<file path="src/rtl/fifo_stream_reader.sv">
// Reads words from an upstream first-word-fall-through-less FIFO (one-cycle read latency)
// and presents them as a valid/ready stream with burst framing and a handshake counter.
module fifo_stream_reader #(
  parameter int DATA_WIDTH = 8,
  parameter int BURST_LEN  = 4
) (
  input  logic                  clk,
  input  logic                  rst,
  input  logic                  enable,
  input  logic                  fifo_empty,
  input  logic [DATA_WIDTH-1:0] fifo_data,
  output logic                  fifo_rd_en,
  output logic                  m_valid,
  input  logic                  m_ready,
  output logic [DATA_WIDTH-1:0] m_data,
  output logic                  m_last,
  output logic [15:0]           word_count
);

  localparam int BEAT_W = (BURST_LEN > 1) ? $clog2(BURST_LEN) : 1;
  localparam logic [BEAT_W-1:0] BEAT_MAX = BEAT_W'(BURST_LEN - 1);

  logic                  run_q,        run_d;
  logic [1:0]            occ_q,        occ_d;
  logic                  inflight_q,   inflight_d;
  logic                  head_q,       head_d;
  logic [DATA_WIDTH-1:0] buf_q [2];
  logic [DATA_WIDTH-1:0] buf_d [2];
  logic [BEAT_W-1:0]     beat_q,       beat_d;
  logic [15:0]           word_count_q, word_count_d;

  logic       pop;
  logic       tail;
  logic [2:0] fill;

  assign m_valid    = (occ_q != 2'd0);
  assign pop        = m_valid && m_ready;
  assign m_data     = buf_q[head_q];
  assign m_last     = m_valid && (beat_q == BEAT_MAX);
  assign word_count = word_count_q;

  // Slots committed after this edge: buffered + arriving - leaving. A new read is
  // only issued when it is guaranteed a slot, so the buffer can never overflow.
  assign fill = {1'b0, occ_q} + {2'b0, inflight_q} - {2'b0, pop};

  // run_q holds off the first read until one clock edge after reset release.
  assign fifo_rd_en = !rst && run_q && enable && !fifo_empty && (fill <= 3'd1);

  // A capture only happens with occ <= 1, so the tail is head + occ modulo 2.
  assign tail = head_q ^ occ_q[0];

  always_comb begin
    // NOTE: every _d gets a default first so no path leaves it unassigned (no latches).
    run_d        = 1'b1;
    occ_d        = occ_q;
    inflight_d   = fifo_rd_en;
    head_d       = head_q;
    buf_d        = buf_q;
    beat_d       = beat_q;
    word_count_d = word_count_q;

    if (inflight_q) begin
      buf_d[tail] = fifo_data;
    end

    occ_d = occ_q + {1'b0, inflight_q} - {1'b0, pop};

    if (pop) begin
      head_d       = ~head_q;
      beat_d       = (beat_q == BEAT_MAX) ? '0 : beat_q + BEAT_W'(1);
      word_count_d = word_count_q + 16'd1;
    end
  end

  // NOTE: the two buffer entries are reset as well, since m_data must read 0 during reset.
  always_ff @(posedge clk or posedge rst) begin
    if (rst) begin
      run_q        <= 1'b0;
      occ_q        <= 2'd0;
      inflight_q   <= 1'b0;
      head_q       <= 1'b0;
      buf_q[0]     <= '0;
      buf_q[1]     <= '0;
      beat_q       <= '0;
      word_count_q <= 16'd0;
    end else begin
      // NOTE: non-blocking assignments so every flop samples the pre-edge values.
      run_q        <= run_d;
      occ_q        <= occ_d;
      inflight_q   <= inflight_d;
      head_q       <= head_d;
      buf_q        <= buf_d;
      beat_q       <= beat_d;
      word_count_q <= word_count_d;
    end
  end

endmodule

</file>
<file path="config.mk">
export PLATFORM = ihp-sg13g2
export DESIGN_NAME = fifo_stream_reader
export DESIGN_NICKNAME = d
export VERILOG_FILES = /design/src/rtl/fifo_stream_reader.sv
export SDC_FILE = /design/constraint.sdc
export NUM_CORES = 1
export LEC_CHECK = 0
export ABC_AREA = 1
export BUFFER_PORTS_ARGS = -buffer_cell sg13g2_buf_2
export CAP_MARGIN = 15
export CORE_ASPECT_RATIO = 0.6
export CORE_MARGIN = 17
export CORE_UTILIZATION = 48
export DETAILED_ROUTE_END_ITERATION = 16
export MAX_ROUTING_LAYER = Metal4
export PLACE_DENSITY = 0.76
export SYNTH_ARGS = -nofsm -noshare
export SYNTH_HDL_FRONTEND = slang
export SYNTH_SLANG_ARGS = --single-unit
</file>
<file path="constraint.sdc">
create_clock -name clk -period 1.2 [get_ports clk]
set_input_delay 0.12 -clock clk [delete_from_list [all_inputs] [get_ports clk]]
set_output_delay 0.12 -clock clk [all_outputs]
set_load 0.01 [all_outputs]
</file>
# --- Yosys cells after proc, flatten, opt, wreduce, memory -nomap -nowiden ---
# Index checks and enable logic that the tools add are counted.
classes:
  add_sub_neg: 6
  n_lt_le_gt_ge: 4
  n_eq_ne: 1
  n_mux: 7
  bitwise_logic: 4
  reduce_logical: 10
ops:
  columns: ["op", "count"]
  rows:
  - ["$mux 8", 4]
  - ["$add 16x1->16 const B", 1]
  - ["$bwmux 16", 1]
  - ["$demux 8 s1", 1]
  - ["$logic_and 1x1->1", 7]
  - ["$ge 2x2->1 const B", 2]
  - ["$not 1->2", 2]
  - ["$add 2x1->3", 1]
  - ["$le 3x1->1 const B", 1]
  - ["$sub 3x1->3", 1]
  - ["$add 2x1->2", 1]
  - ["$add 2x1->2 const B", 1]
  - ["$eq 2x2->1 const B", 1]
  - ["$logic_not 1->1", 2]
  - ["$lt 2x1->1 const B", 1]
  - ["$mux 2", 1]
  - ["$reduce_bool 2->1", 1]
  - ["$sub 2x1->2", 1]
  - ["$not 1->1", 1]
  - ["$xor 1x1->1", 1]
totals:
  regBits: 39
  inputBits: 13
  output_inout_bits: 27
  elab_cells: 40

# --- Longest topological paths before layout ---
# Gate-level depths: netlist of the first run.
depth:
  ltp_word: 7
  depth_mapped: 10
  depth_no_buf: 9

# --- Worst setup path after synthesis of the first run ---
# Ideal clock, no wire load.
synth_path:
  path_kind: "register to register"
  start: "register word_count_q[1], in the netlist word_count[1]"
  end: "register word_count_q[15], in the netlist word_count[15]"
  setup_time_ps: 119
  arrival_ps: 1069
  t_required_ps: 1081
  path_slack_ps: 12
  path_stages_with_launch: 9
  n_path_buf: 0
  period_less_slack_ps: 1188
  cell_sequence: "dfrbpq_1 -> nand2_2 -> nor2_2 -> nand4_1 -> nor3_2 -> nand3_1 -> nor3_2 -> nand3_1 -> nand2_1"
synth_between:
  elab_chain_cells: 1
synth_rtl:
  columns: ["element", "line", "text"]
  rows:
  - ["from (decl)", "30", "logic [15:0] word_count_q, word_count_d;"]
  - ["from (signal assigned)", "94", "word_count_q <= word_count_d;"]
  - ["$add 16x1->16", "71", "word_count_d = word_count_q + 16'd1;"]
# Every way passes these cells.
# A chain may end at the register's enable or synchronous reset.

# --- Worst setup path after layout of the first run ---
layout_path:
  start: "register occ_q[0]"
  end: "output fifo_rd_en"
layout_between:
  elab_chain_cells: 5
  word_cells_on_any_way: 6
  classes_between: "add/sub: 2; order compare: 1; reduce/logical: 3"
layout_rtl:
  columns: ["element", "line", "text"]
  rows:
  - ["from (decl)", "24", "logic [1:0] occ_q, occ_d;"]
  - ["from (signal assigned)", "79", "occ_q <= 2'd0;"]
  - ["from (signal assigned)", "89", "occ_q <= occ_d;"]
  - ["parallel branches: the longest is 2 deep, another holds $add 2x1->3", null, null]
  - ["$sub 3x1->3 (*)", "44", "assign fill = {1'b0, occ_q} + {2'b0, inflight_q} - {2'b0, pop};"]
  - ["net fill[1]", "34", "logic [2:0] fill;"]
  - ["$le 3x1->1 (*)", "47", "assign fifo_rd_en = !rst && run_q && enable && !fifo_empty && (fill <= 3'd1);"]
  - ["$logic_and 1x1->1 (*)", "47", null]
  - ["to (decl)", "12", "output logic fifo_rd_en,"]
# Mark *: on every way through the listed nets, which the timed path passes.

==> flow_metrics.env, run 1 <==
export IMPL_outcome="complete, but fails checks"
export IMPL_violations="negative setup slack"
export IMPL_drive_above_1_share_pct=30.99
export IMPL_min_period_ns=1.253
export IMPL_avgViaCountPerCell=5.298
export IMPL_slowest_stage="dfrbpq_2"
export IMPL_antenna_found_initial=0
export IMPL_drv_slew=0
export IMPL_drt_initial_drc_count=68
export IMPL_grt_pass1_wl_mm=8.647
export IMPL_powerDensity_nw_per_um2=1122
export IMPL_nets=256
export IMPL_synthDistinctLibCells=21
export IMPL_required_ns=1.08
export IMPL_clock_sinks=39
export IMPL_num_rows=16
export IMPL_startpoint_type="flip-flop"
export IMPL_synth_cells=164
export IMPL_cts_buffers=9
export IMPL_cts_root_buf="buf_4"
export IMPL_ioPinCount=40
export IMPL_drv_fanout=0
export IMPL_ys_ff_latch=39
export IMPL_syn_area_um2=3121
export IMPL_clock_fmax_ghz=0.7978
export IMPL_cts_buffer_depth=2
export IMPL_grt_ovfl_total=0
export IMPL_vias=1282
export IMPL_skew_ns=0.005308
export IMPL_setup_viol=1
export IMPL_p_leak_uw=0.1681
export IMPL_grt_max_degree=9
export IMPL_crit_path_end_kind="output port"
export IMPL_finalWorstSetupSlack_ns=-0.05343
export IMPL_synth_top_area_share_pct=61.22
export IMPL_worstMarginPinSlew_ns=0.2058
export IMPL_core_area_um2=6271
export IMPL_die_h_um=96.46
export IMPL_clk_latency_ns=0.22
export IMPL_start_util_pct=49.77
export IMPL_tapCellCount=0
export IMPL_grtUsageTotal_pct=8.269
export IMPL_clk_pin_slew_worst_paths_ns=0.04
export IMPL_fill_cells=327
export IMPL_die_area_um2=13320
export IMPL_portBuffers=39
export IMPL_drc=0
export IMPL_worstPathCellList="nor2_2 -> nor2b_2 -> buf_8 -> xnor2_1 -> nor2b_1 -> xnor2_1 -> nor3_2 -> buf_2"
export IMPL_dp_slack_ns=-0.005580
export IMPL_yosys_top_cells_area="dfrbpq_1 61%, xnor2_1 6.0%, mux2_1 4.7%, nand2_1 4.0%, nor2_1 4.0%"
export IMPL_rsz0062_at_grt="yes"
export IMPL_hold_class="input pin to flip-flop"
export IMPL_insertedDiodeCount=0
export IMPL_dieWidth_um=138.1
export IMPL_hold_buffers=0
export IMPL_cp_max_fo=3
export IMPL_whs_ns=0.06798
export IMPL_wl_mm=5.185
export IMPL_drv_cap=0
export IMPL_htree_num_levels=3
export IMPL_fin_crit_sh_pct=104.5
export IMPL_cts_tree="built"
export IMPL_seq_area_frac_synth_pct=61.22
export IMPL_cp_common_cell="xnor2_1"
export IMPL_critPathKind="flip-flop to output port"
export IMPL_routedWlPerCell_um=21.43
export IMPL_gp_congestion=0.6275
export IMPL_final_setup_tns_ns=-0.05343
export IMPL_relSlewSlack_pct=91.79
export IMPL_yosys_area_top_type="dfrbpq_1"
export IMPL_area_growth_pct=27.09
export IMPL_yosysWarningCount=1
export IMPL_finalHoldViolations=0
export IMPL_drtPass1Iterations=4
export IMPL_dp_final_hpwl_mm=3.876
export IMPL_grt_pass1_vias=1392
export IMPL_postSynthAreaPerCell_um2=19.03
export IMPL_antenna_left=0
export IMPL_max_stage_delay_ns=0.19
export IMPL_arrival_ns=1.13
export IMPL_syn_nets=177
export IMPL_peakVddDrop_v=0.007477
-- cells in the final DEF (no fill, tap or decap), drive strengths merged --
cell type,count
xnor2,13
nor2,18
and2,1
nor3,5
nand3,5
nand4,1
mux2,8
buf,82
a21oi,9
xor2,8
and3,1
nor2b,5
o21ai,8
inv,19
nand2,19
dfrbpq,39
tiehi,1
-- what timing repair did --
item                       in CTS  in global routing
gates cloned                    0                  0
setup endpoints to repair       3                 10
setup buffers                  14                  5
pin swaps                       5                 10
gates resized for setup        12                  7
-- sequential cells by signal, indices dropped and copies added, names as in the netlist --
register and flops:
run_q 1, occ_q 2, inflight_q 1, head_q 1, word_count 16, buf_q 16
beat_q 2
-- report_power, final --
| part | switching, µW | total [µW] | internal, µW |
|---|---|---|---|
| logic | 618 | 1270 | 654 |
| clock network | 271 | 547 | 277 |
| registers | 185 | 2630 | 2450 |
| total | 1070 | 4450 | 3380 |
-- final timing paths --
kind	from	endpoint	slack [ns]	cells past startpoint
worst max-delay path	occ_q[0]$_DFF_PP0_	fifo_rd_en	-0.05	8
worst min-delay path	fifo_data[1]	buf_q[1]$_DFFE_PP0P_	0.07	3
worst max register to register	word_count[3]$_DFFE_PP0P_	word_count[15]$_DFFE_PP0P_	0	8
worst min register to register	word_count[11]$_DFFE_PP0P_	word_count[11]$_DFFE_PP0P_	0.29	1
max in group asynchronous	rst	buf_q[2]$_DFFE_PP0P_	0.65	4
min in group asynchronous	rst	buf_q[3]$_DFFE_PP0P_	0.26	2
-- routing by layer --
layer   wire (µm)  track usage [%]
Metal2       2929            15.05
Metal3       2239            9.350
Metal4         17                0
Metal5          0                -
-- synthesized netlist by cell type --
library cell,instances
xnor2_1,13
mux2_1,8
buf_1,4
o21ai_1,8
nor2_1,17
nand2_2,2
tiehi,1
nand3_1,5
dfrbpq_1,39
nor2b_1,5
nand4_1,1
and2_1,1
a21oi_1,9
buf_2,1
nand2_1,17
inv_1,18
and3_1,1
nor3_1,3
xor2_1,8
nor3_2,2
nor2_2,1
-- through the flow --
step | utilization, % | std cells | instance area, µm² | total power, µW
after detailed placement | 58.33 | 219 | 3658 | 3773
after floorplan | - | 164 | 3121 | 3268
after CTS | 62.91 | 243 | 3945 | 4443
after global routing | 63.25 | 242 | 3966 | 4701
after global placement | 58.33 | 219 | 3658 | 3744
final | 63.25 | 242 | 3966 | 4451
-- cell type report --
class                   count  area [µm²]  share of cell area, %
flip-flops and latches     39        1920                  48.40
multi-input cells         101        1096                  27.63
repair buffers             73       702.2                  17.70
clock buffers               9       130.6                  3.294
inverters                  18       105.2                  2.653
tie cells                   1       7.258                 0.1830
clock inverters             1       5.443                 0.1372
-- logic make-up (layout without fill, tap and decap cells) --
kind of cell / after synthesis / after routing / synth area share [%]
buffers and inverters: 23 / 101 / 4.360
AOI/OAI and AO/OA: 17 / 17 / 4.942
and+or+nand+nor: 55 / 55 / 14.83
muxes: 8 / 8 / 4.651
other: 1 / 1 / 0.2326
xor gates and xnor gates: 21 / 21 / 9.767
DFF: 39 / 39 / 61.22
-- worst max-delay path: cells and delay by family, from the launching register on --
kind / cells / cell delay, ns
buffers and inverters: 2 / 0.18
DFF: 1 / 0.19
xor gates and xnor gates: 2 / 0.22
and+or+nand+nor: 4 / 0.31
(Power assumes the default switching activity.)
==> run 2: changes to the inputs <==
MAX_ROUTING_LAYER = default   (was Metal4)
==> flow_metrics.env, run 2 (synthesis results as in run 1) <==
export IMPL_outcome="complete, but fails checks"
export IMPL_violations="negative setup slack"
export IMPL_tapCellCount=0
export IMPL_finalWorstSetupSlack_ns=-0.05472
export IMPL_drv_fanout=0
export IMPL_drv_slew=0
export IMPL_min_delay_start="fifo_data[1]"
export IMPL_max_stage_delay_ns=0.19
export IMPL_cts_tree="built"
export IMPL_die_area_um2=13320
export IMPL_start_util_pct=49.77
export IMPL_grt_pass1_vias=1393
export IMPL_ff2ff_path_depth=8
export IMPL_whs_ns=0.07007
export IMPL_powerDensity_nw_per_um2=1122
export IMPL_nets=256
export IMPL_setup_viol=2
export IMPL_crit_path_end_kind="output port"
export IMPL_cp_num_buf_inv=2
export IMPL_avgViaCountPerCell=5.260
export IMPL_drtPass1Iterations=4
export IMPL_cts_buffer_depth=2
export IMPL_portBuffers=39
export IMPL_multi_input_area_um2=1092
export IMPL_arrival_ns=1.13
export IMPL_drv_cap=0
export IMPL_insertedDiodeCount=0
export IMPL_clock_sinks=39
export IMPL_hold_class="input pin to flip-flop"
export IMPL_r2r_start="word_count[3]$_DFFE_PP0P_"
export IMPL_ioPinCount=40
export IMPL_worstMarginPinSlew_ns=0.2091
export IMPL_cts_root_buf="buf_4"
export IMPL_gp_congestion=0.5060
export IMPL_relSlewSlack_pct=91.66
export IMPL_layout_common_cells="41 x buf_2, 34 x dfrbpq_1, 26 x buf_1, 17 x inv_1, 17 x nand2_1"
export IMPL_min_period_ns=1.255
export IMPL_grt_pass1_wl_mm=8.604
export IMPL_final_setup_tns_ns=-0.05976
export IMPL_htree_num_levels=3
export IMPL_grt_ovfl_total=0
export IMPL_peakVddDrop_v=0.007496
export IMPL_skew_ns=0.005448
export IMPL_drc=0
export IMPL_fill_cells=327
export IMPL_routedWlPerCell_um=21.32
export IMPL_grt_max_degree=9
export IMPL_final_common_cell="buf_2"
export IMPL_whs_path_depth=3
export IMPL_vias=1273
export IMPL_required_ns=1.08
export IMPL_rsz0062_at_grt="yes"
export IMPL_r2r_slack_ns=-0.01
export IMPL_critPathKind="flip-flop to output port"
export IMPL_cp_max_fo=3
export IMPL_dp_final_hpwl_mm=3.876
export IMPL_die_h_um=96.46
export IMPL_fin_crit_sh_pct=104.6
export IMPL_cp_common_cell="xnor2_1"
export IMPL_core_area_um2=6271
export IMPL_clock_fmax_ghz=0.7970
export IMPL_finalHoldViolations=0
export IMPL_timing_rr_end="word_count[15]$_DFFE_PP0P_"
export IMPL_final_cell_area_um2=3963
export IMPL_antenna_left=0
export IMPL_crit_family="simple AND/OR/NAND/NOR gates"
export IMPL_register_area_um2=1920
export IMPL_wl_mm=5.160
export IMPL_utilization_pct=63.19
export IMPL_worstPathCellList="nor2_2 -> nor2b_2 -> buf_8 -> xnor2_1 -> nor2b_1 -> xnor2_1 -> nor3_2 -> buf_2"
export IMPL_startpoint_type="flip-flop"
export IMPL_drive_above_1_share_pct=30.58
export IMPL_dpl_cell_area_um2=3658
export IMPL_dp_slack_ns=-0.005580
export IMPL_min_to="buf_q[1]$_DFFE_PP0P_"
export IMPL_antenna_found_initial=0
export IMPL_dieWidth_um=138.1
export IMPL_clk_pin_slew_worst_paths_ns=0.04
export IMPL_slowest_stage="dfrbpq_2"
export IMPL_hold_buffers=0
export IMPL_area_growth_pct=26.98
export IMPL_clk_latency_ns=0.22
export IMPL_drt_initial_drc_count=59
export IMPL_grtUsageTotal_pct=5.883
export IMPL_num_rows=16
export IMPL_cts_buffers=9
export IMPL_p_leak_uw=0.1684
[run 2: layer usage]
layer,up-vias,routed length (µm),GRT usage [%]
Metal1,705,-,-
Metal2,558,2924,14.94
Metal3,8,2191,9.377
Metal4,2,18,0
Metal5,-,26,0
[run 2: area by class of cell]
| type | count | share of cell area, % |
|---|---|---|
| tie cells | 1 | 0.1832 |
| clock inverters | 1 | 0.1374 |
| multi-input cells | 101 | 27.56 |
| clock buffers | 9 | 3.297 |
| repair buffers | 73 | 17.72 |
| inverters | 18 | 2.656 |
| flip-flops and latches | 39 | 48.44 |
[run 2: worst reg2reg max path, stage by stage, from the launching register on]
cell and delay [ns]:
dfrbpq_1 0.19, nand2_2 0.06, nor2_2 0.08, nand4_1 0.15, nor3_2 0.14, nand3_1 0.16
nor3_2 0.17, nand3_1 0.11, nand2_1 0.04
[run 2: power by group]
part	switching (µW)	total (µW)	internal, µW
Clock	270	547	277
Combinational	614	1270	653
Sequential	186	2630	2450
Total	1070	4450	3380
[run 2: worst max path at each step]
| stage | slack, ns | from | cells after the start | endpoint |
|---|---|---|---|---|
| 2_1_floorplan | 0.01 | word_count[1]$_DFFE_PP0P_ | 8 | word_count[15]$_DFFE_PP0P_ |
| 3_3_place_gp | 0.06 | occ_q[1]$_DFF_PP0_ | 9 | fifo_rd_en |
| 3_5_place_dp | -0.006 | word_count[0]$_DFFE_PP0P_ | 9 | word_count[15]$_DFFE_PP0P_ |
| 4_1_cts | -0.06 | occ_q[0]$_DFF_PP0_ | 9 | fifo_rd_en |
| 5_1_grt | -0.17 | occ_q[0]$_DFF_PP0_ | 8 | fifo_rd_en |
| 6_report | -0.05 | occ_q[0]$_DFF_PP0_ | 8 | fifo_rd_en |
[run 2: through the flow]
stage	cells	total power [µW]
CTS	243	4443
floorplan	164	3268
detailed placement	219	3773
global placement	219	3744
global route	242	4693
finish	242	4447
[run 2: what timing repair did]
item / in CTS / in global routing
endpoints found under the hold margin: 0 / 0
pin swaps: 5 / 10
gates resized for setup: 12 / 6
setup endpoints to repair: 3 / 10
setup buffers: 14 / 4
==> run 3: changes to the inputs <==
CORE_ASPECT_RATIO = default   (was 0.6)
CORE_UTILIZATION = 50   (was 48)
CTS_BUF_LIST = sg13g2_buf_4 sg13g2_buf_8   (was default)
PLACE_DENSITY = 0.79   (was 0.76)
==> flow_metrics.env, run 3 (synthesis results as in run 1) <==
export IMPL_outcome="complete, but fails checks"
export IMPL_violations="negative setup slack"
export IMPL_tapCellCount=0
export IMPL_layout_common_cells="43 x buf_2, 35 x dfrbpq_1, 30 x buf_1, 18 x inv_1, 16 x nand2_1"
export IMPL_clock_fmax_ghz=0.7702
export IMPL_cts_root_buf="buf_4"
export IMPL_htree_num_levels=3
export IMPL_cts_buffers=9
export IMPL_finalWorstSetupSlack_ns=-0.09834
export IMPL_ioPinCount=40
export IMPL_die_h_um=113.0
export IMPL_finalPower_uw=4439
export IMPL_drtPass1Iterations=4
export IMPL_area_growth_pct=26.28
export IMPL_cts_tree="built"
export IMPL_wl_mm=5.239
export IMPL_min_period_ns=1.298
export IMPL_portBuffers=39
export IMPL_clock_sinks=39
export IMPL_r2r_slack_ns=-0.03
export IMPL_p_leak_uw=0.1483
export IMPL_register_area_um2=1918
export IMPL_clk_pin_slew_worst_paths_ns=0.04
export IMPL_cts_buffer_depth=2
export IMPL_routedWlPerCell_um=21.30
export IMPL_peakVddDrop_v=0.006656
export IMPL_grt_pass1_vias=1368
export IMPL_fill_cells=296
export IMPL_gp_congestion=0.4976
export IMPL_num_rows=20
export IMPL_dieWidth_um=113.0
export IMPL_finalHoldViolations=0
export IMPL_drc=0
export IMPL_hold_buffers=0
export IMPL_grtUsageTotal_pct=6.296
export IMPL_cp_max_fo=4
export IMPL_startpoint="occ_q[0]$_DFF_PP0_"
export IMPL_critPathKind="flip-flop to output port"
export IMPL_timing_rr_end="word_count[15]$_DFFE_PP0P_"
export IMPL_required_ns=1.08
export IMPL_antenna_left=0
export IMPL_drive_above_1_share_pct=29.67
export IMPL_clk_latency_ns=0.22
export IMPL_fin_crit_sh_pct=108.2
export IMPL_dp_slack_ns=-0.04970
export IMPL_vias=1267
export IMPL_drv_slew=0
export IMPL_setup_viol=3
export IMPL_powerDensity_nw_per_um2=1126
export IMPL_rsz0062_at_grt="yes"
export IMPL_insertedDiodeCount=0
export IMPL_grt_ovfl_total=0
export IMPL_core_area_um2=5951
export IMPL_worstMarginPinSlew_ns=0.2276
export IMPL_relSlewSlack_pct=90.92
export IMPL_skew_ns=0.001107
export IMPL_hold_class="input pin to flip-flop"
export IMPL_grt_pass1_wl_mm=8.496
export IMPL_drv_cap=0
export IMPL_startpoint_type="flip-flop"
export IMPL_drv_fanout=0
export IMPL_start_util_pct=52.44
export IMPL_final_common_cell="buf_2"
export IMPL_cp_endpoint="fifo_rd_en"
export IMPL_r2r_start="occ_q[0]$_DFF_PP0_"
export IMPL_die_area_um2=12770
export IMPL_nets=260
export IMPL_dp_final_hpwl_mm=3.701
export IMPL_antenna_found_initial=0
export IMPL_ff2ff_path_depth=10
export IMPL_avgViaCountPerCell=5.150
export IMPL_grt_max_degree=9
export IMPL_crit_path_end_kind="output port"
export IMPL_arrival_ns=1.18
export IMPL_multi_input_area_um2=1096
export IMPL_drt_initial_drc_count=44
export IMPL_utilization_pct=66.22
[run 3: changes by cell type in the layout (fill, tap and decap cells not counted)]
cell	before	now
buf_1	26	30
buf_8	6	2
buf_2	41	43
buf_4	9	11
dfrbpq_1	34	35
dfrbpq_2	5	4
inv_1	17	18
inv_4	1	0
nand2_1	17	16
nand2_2	2	3
[run 3: worst min path at each step]
stage	end	slack (ns)	cells past startpoint	from
detailed placement	beat_q[0]$_DFFE_PP0P_	0.28	1	beat_q[0]$_DFFE_PP0P_
global placement	beat_q[1]$_DFFE_PP0P_	0.27	1	beat_q[1]$_DFFE_PP0P_
floorplan	buf_q[0]$_DFFE_PP0P_	0.22	2	fifo_data[0]
finish	buf_q[1]$_DFFE_PP0P_	0.07	3	fifo_data[1]
global route	buf_q[1]$_DFFE_PP0P_	0.05	3	fifo_data[1]
CTS	buf_q[1]$_DFFE_PP0P_	0.06	3	fifo_data[1]
[run 3: worst max-delay path, stage by stage (launching register included)]
cell and delay [ns]:
dfrbpq_2 0.20, nor2_2 0.05, nor2b_2 0.11, inv_2 0.05, nor2_2 0.06, xnor2_1 0.13
xnor2_1 0.13, nor3_2 0.12, buf_2 0.12
[run 3: power breakdown]
part | internal, µW | switching [µW]
logic | 634 | 620
clock network | 277 | 268
registers | 2440 | 196
[run 3: through the flow]
| stage | setup TNS, ns | std cells | hold slack, ns | cell area, µm² |
|---|---|---|---|---|
| floorplan | 0 | 164 | 0.2194 | 3121 |
| global placement | 0 | 214 | 0.2741 | 3598 |
| detailed placement | -0.08323 | 214 | 0.2810 | 3598 |
| CTS | -0.03384 | 249 | 0.06022 | 3946 |
| global route | -0.7007 | 246 | 0.05266 | 3941 |
| finish | -0.1523 | 246 | 0.06569 | 3941 |
[run 3: area by class of cell]
type	count	share of cell area, %
clock buffers	9	3.315
clock inverters	1	0.1381
inverters	18	2.532
multi-input cells	101	27.81
flip-flops and latches	39	48.66
tie cells	1	0.1842
repair buffers	77	17.36
[run 3: what timing repair did]
action,4_1_cts,5_1_grt
pin swaps,8,9
gates resized for setup,10,3
endpoints found under the hold margin,0,0
setup buffers,25,5
endpoints found under the setup margin,5,17
[run 3: metal layers]
metal   GRT usage (%)  wire length, µm  share of wire, %
Metal5              0                0                 0
Metal4         0.1508               52              0.99
Metal3          9.209             2145                41
Metal2          16.74             3041                58
